==> config.mk <==
export PLATFORM = asap7
export DESIGN_NAME = shift_add_mult_ctrl
export DESIGN_NICKNAME = d
export VERILOG_FILES = /design/src/rtl/mult_pkg.sv /design/src/rtl/add_rc.sv /design/src/rtl/shift_add_mult_ctrl.sv
export SDC_FILE = /design/constraint.sdc
export NUM_CORES = 1
export LEC_CHECK = 0
export BUFFER_PORTS_ARGS = -buffer_cell BUFx4_ASAP7_75t_R
export CORE_MARGIN = 0.5
export CORE_UTILIZATION = 56
export CORNER = BC
export DETAILED_ROUTE_END_ITERATION = 12
export PLACE_DENSITY = 0.91
export SLEW_MARGIN = 20
export SYNTH_ARGS = -nofsm -noshare
export SYNTH_HDL_FRONTEND = slang
export SYNTH_HIERARCHICAL = 1
export SYNTH_MINIMUM_KEEP_SIZE = 0
export SYNTH_SLANG_ARGS = --single-unit
export TNS_END_PERCENT = 5
==> constraint.sdc <==
# times in ps, capacitances in fF
create_clock -name clk -period 400 [get_ports clk]
set_input_delay 20 -clock clk [delete_from_list [all_inputs] [get_ports clk]]
set_output_delay 20 -clock clk [all_outputs]
set_load 1 [all_outputs]
==> src/rtl/mult_pkg.sv <==
// Shared definitions for the shift-add multiplier: FSM state encoding and
// default operand / counter widths.
package mult_pkg;

  localparam int MULT_WIDTH = 8;
  localparam int MULT_CNT_W = 3;

  // Encoding 2'd3 is unused and recovers to ST_IDLE.
  typedef enum logic [1:0] {
    ST_IDLE = 2'd0,
    ST_RUN  = 2'd1,
    ST_DONE = 2'd2
  } state_e;

endpackage

==> src/rtl/add_rc.sv <==
// WIDTH-bit ripple-carry adder formed by chaining 1-bit full adders.
module add_rc #(
  parameter int WIDTH = 8
) (
  input  logic [WIDTH-1:0] a,
  input  logic [WIDTH-1:0] b,
  input  logic             cin,
  output logic [WIDTH-1:0] sum,
  output logic             cout
);

  logic [WIDTH:0] carry;

  assign carry[0] = cin;

  for (genvar i = 0; i < WIDTH; i++) begin : g_fa
    assign sum[i]     = a[i] ^ b[i] ^ carry[i];
    assign carry[i+1] = (a[i] & b[i]) | (carry[i] & (a[i] ^ b[i]));
  end

  assign cout = carry[WIDTH];

endmodule

==> src/rtl/shift_add_mult_ctrl.sv <==
// Sequential unsigned WIDTH x WIDTH shift-add multiplier around one ripple adder.
// Define MULT_ABORT_EN to add an 'abort' input that cancels a running multiply.
module shift_add_mult_ctrl
  import mult_pkg::*;
#(
  parameter int WIDTH = MULT_WIDTH,
  parameter int CNT_W = MULT_CNT_W
) (
  input  logic                 clk,
  input  logic                 rst_n,
  input  logic                 start,
  input  logic [WIDTH-1:0]     a,
  input  logic [WIDTH-1:0]     b,
`ifdef MULT_ABORT_EN
  input  logic                 abort,
`endif
  output logic                 busy,
  output logic                 done,
  output logic [2*WIDTH-1:0]   product
);

  localparam logic [CNT_W-1:0] CNT_LAST = CNT_W'(WIDTH - 1);

  state_e               state_q, state_d;
  logic [WIDTH-1:0]     m_q, m_d;
  logic [WIDTH-1:0]     phi_q, phi_d;
  logic [WIDTH-1:0]     q_q, q_d;
  logic [CNT_W-1:0]     cnt_q, cnt_d;
  logic [2*WIDTH-1:0]   prod_q, prod_d;

  logic [WIDTH-1:0]     addB;
  logic [WIDTH-1:0]     addSum;
  logic                 addCout;
  logic [2*WIDTH-1:0]   shiftNext;
  logic                 abortReq;

`ifdef MULT_ABORT_EN
  assign abortReq = abort;
`else
  assign abortReq = 1'b0;
`endif

  assign addB = q_q[0] ? m_q : '0;

  add_rc #(.WIDTH(WIDTH)) u_add (
    .a    (phi_q),
    .b    (addB),
    .cin  (1'b0),
    .sum  (addSum),
    .cout (addCout)
  );

  // Carry-out becomes the new MSB so the full 2W-bit product is kept.
  assign shiftNext = {addCout, addSum, q_q[WIDTH-1:1]};

  always_ff @(posedge clk or negedge rst_n) begin
    if (!rst_n) begin
      state_q <= ST_IDLE;
    end else begin
      state_q <= state_d;
    end
  end

  always_comb begin
    state_d = state_q;
    case (state_q)
      ST_IDLE: if (start) state_d = ST_RUN;
      ST_RUN: begin
        if (abortReq)             state_d = ST_IDLE;
        else if (cnt_q == CNT_LAST) state_d = ST_DONE;
      end
      ST_DONE: state_d = ST_IDLE;
      default: state_d = ST_IDLE;
    endcase
  end

  always_comb begin
    busy = 1'b0;
    done = 1'b0;
    case (state_q)
      ST_RUN:  busy = 1'b1;
      ST_DONE: begin
        busy = 1'b1;
        done = 1'b1;
      end
      default: ;
    endcase
  end

  always_comb begin
    m_d    = m_q;
    phi_d  = phi_q;
    q_d    = q_q;
    cnt_d  = cnt_q;
    prod_d = prod_q;
    case (state_q)
      ST_IDLE: begin
        if (start) begin
          m_d   = a;
          q_d   = b;
          phi_d = '0;
          cnt_d = '0;
        end
      end
      ST_RUN: begin
        if (abortReq) begin
          m_d   = '0;
          phi_d = '0;
          q_d   = '0;
          cnt_d = '0;
        end else begin
          {phi_d, q_d} = shiftNext;
          cnt_d        = cnt_q + 1'b1;
          // Final iteration: publish the product and park the counter at zero.
          if (cnt_q == CNT_LAST) begin
            prod_d = shiftNext;
            cnt_d  = '0;
          end
        end
      end
      default: ;
    endcase
  end

  always_ff @(posedge clk or negedge rst_n) begin
    if (!rst_n) begin
      m_q    <= '0;
      phi_q  <= '0;
      q_q    <= '0;
      cnt_q  <= '0;
      prod_q <= '0;
    end else begin
      m_q    <= m_d;
      phi_q  <= phi_d;
      q_q    <= q_d;
      cnt_q  <= cnt_d;
      prod_q <= prod_d;
    end
  end

  assign product = prod_q;

endmodule

==> results.cfg, run 1 <==
[cts]
clk_pin_slew_ps = 30
h-tree-depth = 2
cts_setup_buffers = 0
clockBufferDepth = 2
cts.sinks = 45
clk_latency_ps = 42
cts_resized = 0
cts_tree = built
cts_root_buffer = BUFx2
cts_inserted_buffers = 5

[global_route]
grt_util_m3_pct = 15.9
grtUsageTotal_pct = 8.80
grt_use_m4_pct = 2.82
groute.layer.m2.usage_pct = 22.1
grt_pass1_vias = 1939
grt-busiest-layer = M2
grt_pass1_wl_um = 859
grt_max_degree = 46
overflow = 0

[detailed_routing]
drtPass1Iterations = 3
ant_nets = 0
wl_um = 493
drtIter0Drc = 67
wl_per_cell_um = 1.34
vias = 2194
drc_errors = 0
via_per_inst = 5.96

[pwr]
powerDensity_nw_per_um2 = 23900
p_seq_share_pct = 37.3
p_leak_nw = 19.1
switchingPower_mw = 0.375
comb_power_share_pct = 53.8
swShare_pct = 38.5
clkPwrFrac_pct = 9.0
p_int_mw = 0.599
ir_drop_mv = 4.63

[worst_setup_path]
reg2regPathDepth = 19
cp_data_required_time_ps = 429
cp_max_fo = 2
critPathCaptureType = register
cp_num_buf_inv = 8
critPathTopFamily = adder cells
path_cells = NOR2x1 -> FAx1 -> INVx3 -> FAx1 -> INVx3 -> FAx1 -> INVx3 -> FAx1 -> INVx3 -> FAx1 -> INVx3 -> FAx1 -> INVx3 -> FAx1 -> INVx3 -> FAx1 -> INVx3 -> OR2x2 -> OA21x2
start_kind = register
cp_slowest_stage_delay_ps = 50
arrival_ps = 413
r2r_start = m_q[0]
critical_path_class = reg -> reg
regToRegSetupSlack_ps = 17
crit_slowest_cell = DFFASRHQNx1
reg2reg_to = product[14]

[finish]
fin_nets = 338
fillers = 315
diodes = 0
final_core_util_pct = 70.9
design_area_um2 = 40.8
drive_gt1_share_pct = 35.9
area_growth_pct = 23.4

[timing]
finalSetupViolations = 0
fmax_mhz = 2610
grt_setup_unrepaired = false
post-route-min-period_ps = 383
whs_ps = -1.38
hold_viol = 1
skew_ps = 5.03
maxSlewViolCount = 0
tns_ps = 0
period_share_pct = 95.8
slew_headroom_pct = 62.1
worst_pin_slew_ps = 121

[run_status]
failed_checks = hold timing
status = finished, violations left

[logic_synthesis]
ys_seq_area_share_pct = 51.6
ys_ff_latch = 45
synth-xor-area-share_pct = 0
synth_cell_type_count = 25
syn_inst = 225
syn_avg_cell_area_um2 = 0.147
synth_comb_area_leader = compound AO/OA/AOI/OAI gates
synthesis.area_um2 = 33.1
ys_warn_count = 33
yosys.area_share.simple_pct = 13.3
synthAdderAreaFrac_pct = 4.94
synth_compound_area_share_pct = 18.8

[placed_design]
gp_congestion = 0.497
port_buffers = 36
dp_hpwl_um = 375
place_area_um2 = 39.5

[die]
pin_count = 37
row_count = 28
dieWidth_um = 8.69
core_um2 = 57.6
die_y_um = 8.69
dieArea_um2 = 75.4
initial_utilization_pct = 57.5

[job]
maxCapViolCount = 0

[worst_hold_path]
min_path_type = in -> async
[cell usage in the layout, fill, tap and decap left out, types with 2 or more instances in the layout]
cell type | synthesis | layout
AO32x1 | 8 | 8
TIEHIx1 | 1 | 45
INVx3 | 17 | 18
NAND2x1 | 3 | 3
FAx1 | 8 | 8
OR3x1 | 8 | 8
AND2x2 | 9 | 9
OR2x2 | 10 | 10
AOI21x1 | 14 | 14
BUFx2 | 8 | 14
AO21x1 | 12 | 12
OA21x2 | 13 | 13
BUFx4 | 0 | 36
INVx1 | 33 | 33
DFFASRHQNx1 | 45 | 45
OA211x2 | 7 | 7
OAI21x1 | 4 | 4
NOR2x1 | 16 | 16
AND3x1 | 2 | 2
[sequential cells by signal (all words and copies together) (netlist names)]
| signal | count |
|---|---|
| m_q | 8 |
| phi_q | 8 |
| state_q | 2 |
| q_q | 8 |
| product | 16 |
| cnt_q | 3 |
[repair_timing]
| item | CTS | global route |
|---|---|---|
| endpoints found under the setup margin | 0 | 0 |
| hold endpoints to repair | 53 | 0 |
| hold buffers | 9 | 0 |
[synthesized netlist by cell type]
| cell | n | area share [%] |
|---|---|---|
| AND2x2 | 9 | 2.4 |
| INVx1 | 33 | 4.4 |
| BUFx2 | 8 | 1.8 |
| OR4x1 | 1 | 0.31 |
| BUFx4f | 1 | 0.35 |
| OAI21x1 | 4 | 1.4 |
| TIELOx1 | 1 | 0.13 |
| BUFx6f | 1 | 0.44 |
| DFFASRHQNx1 | 45 | 52 |
| AO21x1 | 12 | 3.2 |
| BUFx3 | 1 | 0.26 |
| FAx1 | 8 | 4.9 |
| NOR2x1 | 16 | 4.2 |
| OR3x1 | 8 | 2.1 |
| OA211x2 | 7 | 2.5 |
| AO32x1 | 8 | 2.8 |
| OR3x2 | 1 | 0.31 |
| AOI21x1 | 14 | 4.9 |
| INVx3 | 17 | 3.7 |
| OA21x2 | 13 | 4.0 |
| INVx2 | 1 | 0.18 |
| AND3x1 | 2 | 0.53 |
| OR2x2 | 10 | 2.6 |
| TIEHIx1 | 1 | 0.13 |
| NAND2x1 | 3 | 0.79 |
[power groups by stage]
stage | Combinational (mW) | Clock [mW] | Sequential (mW)
3_3_place_gp | 0.515 | 0 | 0.367
5_1_grt | 0.548 | 0.0924 | 0.369
6_report | 0.524 | 0.0875 | 0.363
3_5_place_dp | 0.522 | 0 | 0.369
4_1_cts | 0.525 | 0.0880 | 0.363
2_1_floorplan | 0.446 | 0 | 0.349
[kinds of logic after synthesis]
group	after synthesis
other	2
buffers and inverters	62
AO/OA/AOI/OAI	58
adder cells (fa/ha/maj)	8
AND/OR/NAND/NOR	50
flip-flops	45
[per-layer routing]
| layer | vias to the layer above | part of all wire (%) | wire, um |
|---|---|---|---|
| M1 | 814 | - | - |
| M7 | - | 0 | 0 |
| M2 | 1171 | 35 | 174 |
| M5 | 0 | 3.4 | 17 |
| M3 | 181 | 49 | 244 |
| M6 | 0 | 0 | 0 |
| M4 | 28 | 12 | 58 |
[through the flow]
| step | hold WS (ps) | total power [mW] | setup slack [ps] | std cells |
|---|---|---|---|---|
| after floorplan | 3.10 | 0.795 | 14.6 | 269 |
| after global placement | 37.0 | 0.882 | 34.4 | 351 |
| after detailed placement | 37.1 | 0.891 | 23.2 | 351 |
| after CTS | 1.34 | 0.976 | 18.7 | 368 |
| after global routing | 1.14 | 1.01 | 5.61 | 368 |
| final | -1.38 | 0.974 | 16.7 | 368 |
[area by class of cell]
cell class | instances | area (um^2) | share of cell area (%)
well taps | 56 | 1.63 | 4.00
repair buffers | 46 | 4.42 | 10.8
clock buffers | 6 | 0.539 | 1.32
multi-input cells | 116 | 12.3 | 30.0
clock inverters | 2 | 0.160 | 0.393
inverters | 51 | 2.74 | 6.71
tie cells | 46 | 2.01 | 4.93
flip-flops and latches | 45 | 17.1 | 41.8
[worst reg2reg max path: stages, from the launching register on]
cell         delay, ps
DFFASRHQNx1         50
NOR2x1              15
FAx1                27
INVx3                8
FAx1                23
INVx3                8
FAx1                22
INVx3                8
FAx1                24
INVx3                9
FAx1                23
INVx3                8
FAx1                23
INVx3                8
FAx1                23
INVx3                9
FAx1                45
INVx3               10
OR2x2               15
OA21x2              15
[worst max-delay path by stage]
stage	start	to	slack [ps]	cells after the start
detailed placement	m_q[0]	product[14]	23	19
floorplan	q_q[0]	product[14]	15	20
global route	m_q[0]	product[14]	6	19
global placement	m_q[0]	product[14]	34	19
CTS	m_q[0]	product[14]	19	19
finish	m_q[0]	product[14]	17	19
(Power assumes the default switching activity.)
==> inputs of run 2 (changes only) <==
Settings changed: CELL_PAD_IN_SITES_DETAIL_PLACEMENT set to 0, CELL_PAD_IN_SITES_GLOBAL_PLACEMENT set to 1, CORE_UTILIZATION 56 to 46, PLACE_DENSITY 0.91 to 0.92.
==> run 2 against run 1 <==
  * The flow still finishes with violations (hold timing)
  * Non-clock buffer count did not move
  * Sequential power about the same
  * Worst hold slack improved by 0.90 ps
  * Sequential share of layout area is 0.074 points lower
  * Global-route usage down 1.1 points
  * Register-to-register slack about the same
  * Worst setup slack improved by 0.58 ps
  * Clock power shrank 10%
  * Flip-flop and latch count unchanged
  * Combinational power hardly changed
  * Critical endpoint unchanged
  * Clock-buffer cell count up 1
  * Final cell count is 1.6% higher
==> results.cfg, run 2 (synthesis results as in run 1) <==
[worst_setup_path]
cp_num_buf_inv = 8
worstSetupEndpoint = product[14]
regToRegSetupSlack_ps = 17
reg2regPathDepth = 19
path_depth = 19
path_cells = NOR2x1 -> FAx1 -> INVx3 -> FAx1 -> INVx3 -> FAx1 -> INVx3 -> FAx1 -> INVx3 -> FAx1 -> INVx3 -> FAx1 -> INVx3 -> FAx1 -> INVx3 -> FAx1 -> INVx3 -> OR2x2 -> OA21x2
critPathTopFamily = adder cells
cp_slowest_stage_delay_ps = 50
r2r_start = m_q[0]
crit_slowest_cell = DFFASRHQNx1
cp_data_required_time_ps = 429
critPathCaptureType = register
start_kind = register
cp_max_fo = 2
critical_path_class = reg -> reg
crit_start = m_q[0]
reg2reg_to = product[14]
arrival_ps = 411

[finish]
drive_gt1_share_pct = 35.9
area_growth_pct = 23.6
regArea_um2 = 17.1
fillers = 418
diodes = 0
fin_nets = 338
largest_register_ffs = 16
multi_input_area_um2 = 12.3
layout_common_cells = DFFASRHQNx1, TIEHIx1, BUFx4

[detailed_routing]
drtIter0Drc = 49
wl_m3_um = 248
via_per_inst = 5.63
wl_m2_um = 199
vias = 2105
drtPass1Iterations = 2
ant_nets = 0
drc_errors = 0
wl_um = 506
wl_per_cell_um = 1.35
wl_m4_um = 41

[die]
dieWidth_um = 9.48
dieArea_um2 = 89.9
core_um2 = 70.5
row_count = 31
pin_count = 37
initial_utilization_pct = 46.9
die_y_um = 9.48

[timing]
post-route-min-period_ps = 383
skew_ps = 5.62
hold_viol = 2
whs_ps = -0.484
period_share_pct = 95.7
grt_setup_unrepaired = false
fmax_mhz = 2610
maxSlewViolCount = 0
worst_pin_slew_ps = 116
tns_ps = 0
slew_headroom_pct = 63.7
finalSetupViolations = 0

[pwr]
ir_drop_mv = 4.80
powerDensity_nw_per_um2 = 23600
p_leak_nw = 19.0

[cts]
h-tree-depth = 2
clk_pin_slew_ps = 30
cts_setup_buffers = 0
cts_inserted_buffers = 5
cts.sinks = 45
clockBufferDepth = 2
cts_tree = built
cts_root_buffer = BUFx2
clk_latency_ps = 41

[job]
maxCapViolCount = 0

[worst_hold_path]
min_path_type = in -> async

[run_status]
failed_checks = hold timing
status = finished, violations left

[global_route]
overflow = 0
grtUsageTotal_pct = 7.70
grt_pass1_vias = 1948
grt_pass1_wl_um = 875
grt_max_degree = 46

[placed_design]
port_buffers = 36
gp_congestion = 0.508
dp_hpwl_um = 374
## run 2: cell count changes in the layout (fill, tap and decap cells not counted)
cell,previous run,this run
BUFx2,14,16
BUFx8,1,0
INVx3,18,17
## run 2: layout make-up
type / count / area share, %
Tap cell: 62 / 4.42
Clock buffer: 7 / 1.25
Tie cell: 46 / 4.92
Inverter: 51 / 6.70
Timing Repair Buffer: 46 / 10.8
Clock inverter: 1 / 0.214
Sequential cell: 45 / 41.7
Multi-Input combinational cell: 116 / 30.0
## run 2: how the worst min path moves through the flow
stage	endpoint	start	slack (ps)	cells after the start
after floorplan	cnt_q[0]	rst_n	3	0
after global placement	product[10]	rst_n	38	1
after detailed placement	product[10]	rst_n	37	1
after CTS	product[10]	rst_n	2	2
after global routing	product[10]	rst_n	0.6	2
final	product[10]	rst_n	-0.5	2
## run 2: per-stage QoR
stage | cells | area (um^2) | util [%] | power (mW) | setup slack (ps)
2_1_floorplan | 269 | 35.0 | - | 0.795 | 14.6
3_3_place_gp | 357 | 39.6 | 56.2 | 0.885 | 33.5
3_5_place_dp | 357 | 39.6 | 56.2 | 0.892 | 24.3
4_1_cts | 374 | 40.9 | 58.0 | 0.970 | 17.8
5_1_grt | 374 | 40.9 | 58.0 | 1.00 | 2.36
6_report | 374 | 40.9 | 58.0 | 0.966 | 17.3
## run 2: report_power, final
| group | switching [mW] | total, mW | internal (mW) | leakage (nW) |
|---|---|---|---|---|
| clock network | 0.0537 | 0.0787 | 0.0250 | 0.370 |
| logic | 0.251 | 0.525 | 0.274 | 13.4 |
| registers | 0.0688 | 0.363 | 0.294 | 5.25 |
## run 2: what timing repair did
item | 4_1_cts | 5_1_grt
resized for setup | 0 | 0
hold buffers | 9 | 0
endpoints found under the hold margin | 53 | 0
## run 2: worst register-to-register path, stage by stage (launching register included)
cell and delay, ps:
DFFASRHQNx1 50, NOR2x1 15, FAx1 27, INVx3 8
FAx1 23, INVx3 8, FAx1 22, INVx3 8
FAx1 22, INVx3 8, FAx1 23, INVx3 9
FAx1 24, INVx3 8, FAx1 23, INVx3 8
FAx1 45, INVx3 10, OR2x2 15, OA21x2 15
## run 2: routing by layer
layer,track usage (%),share of wire (%),up-vias
M7,0,0,-
M6,0,0,0
M5,2.11,3.2,0
M4,1.57,8.1,27
M3,15.2,49,124
M2,19.1,39,1140
M1,-,-,814
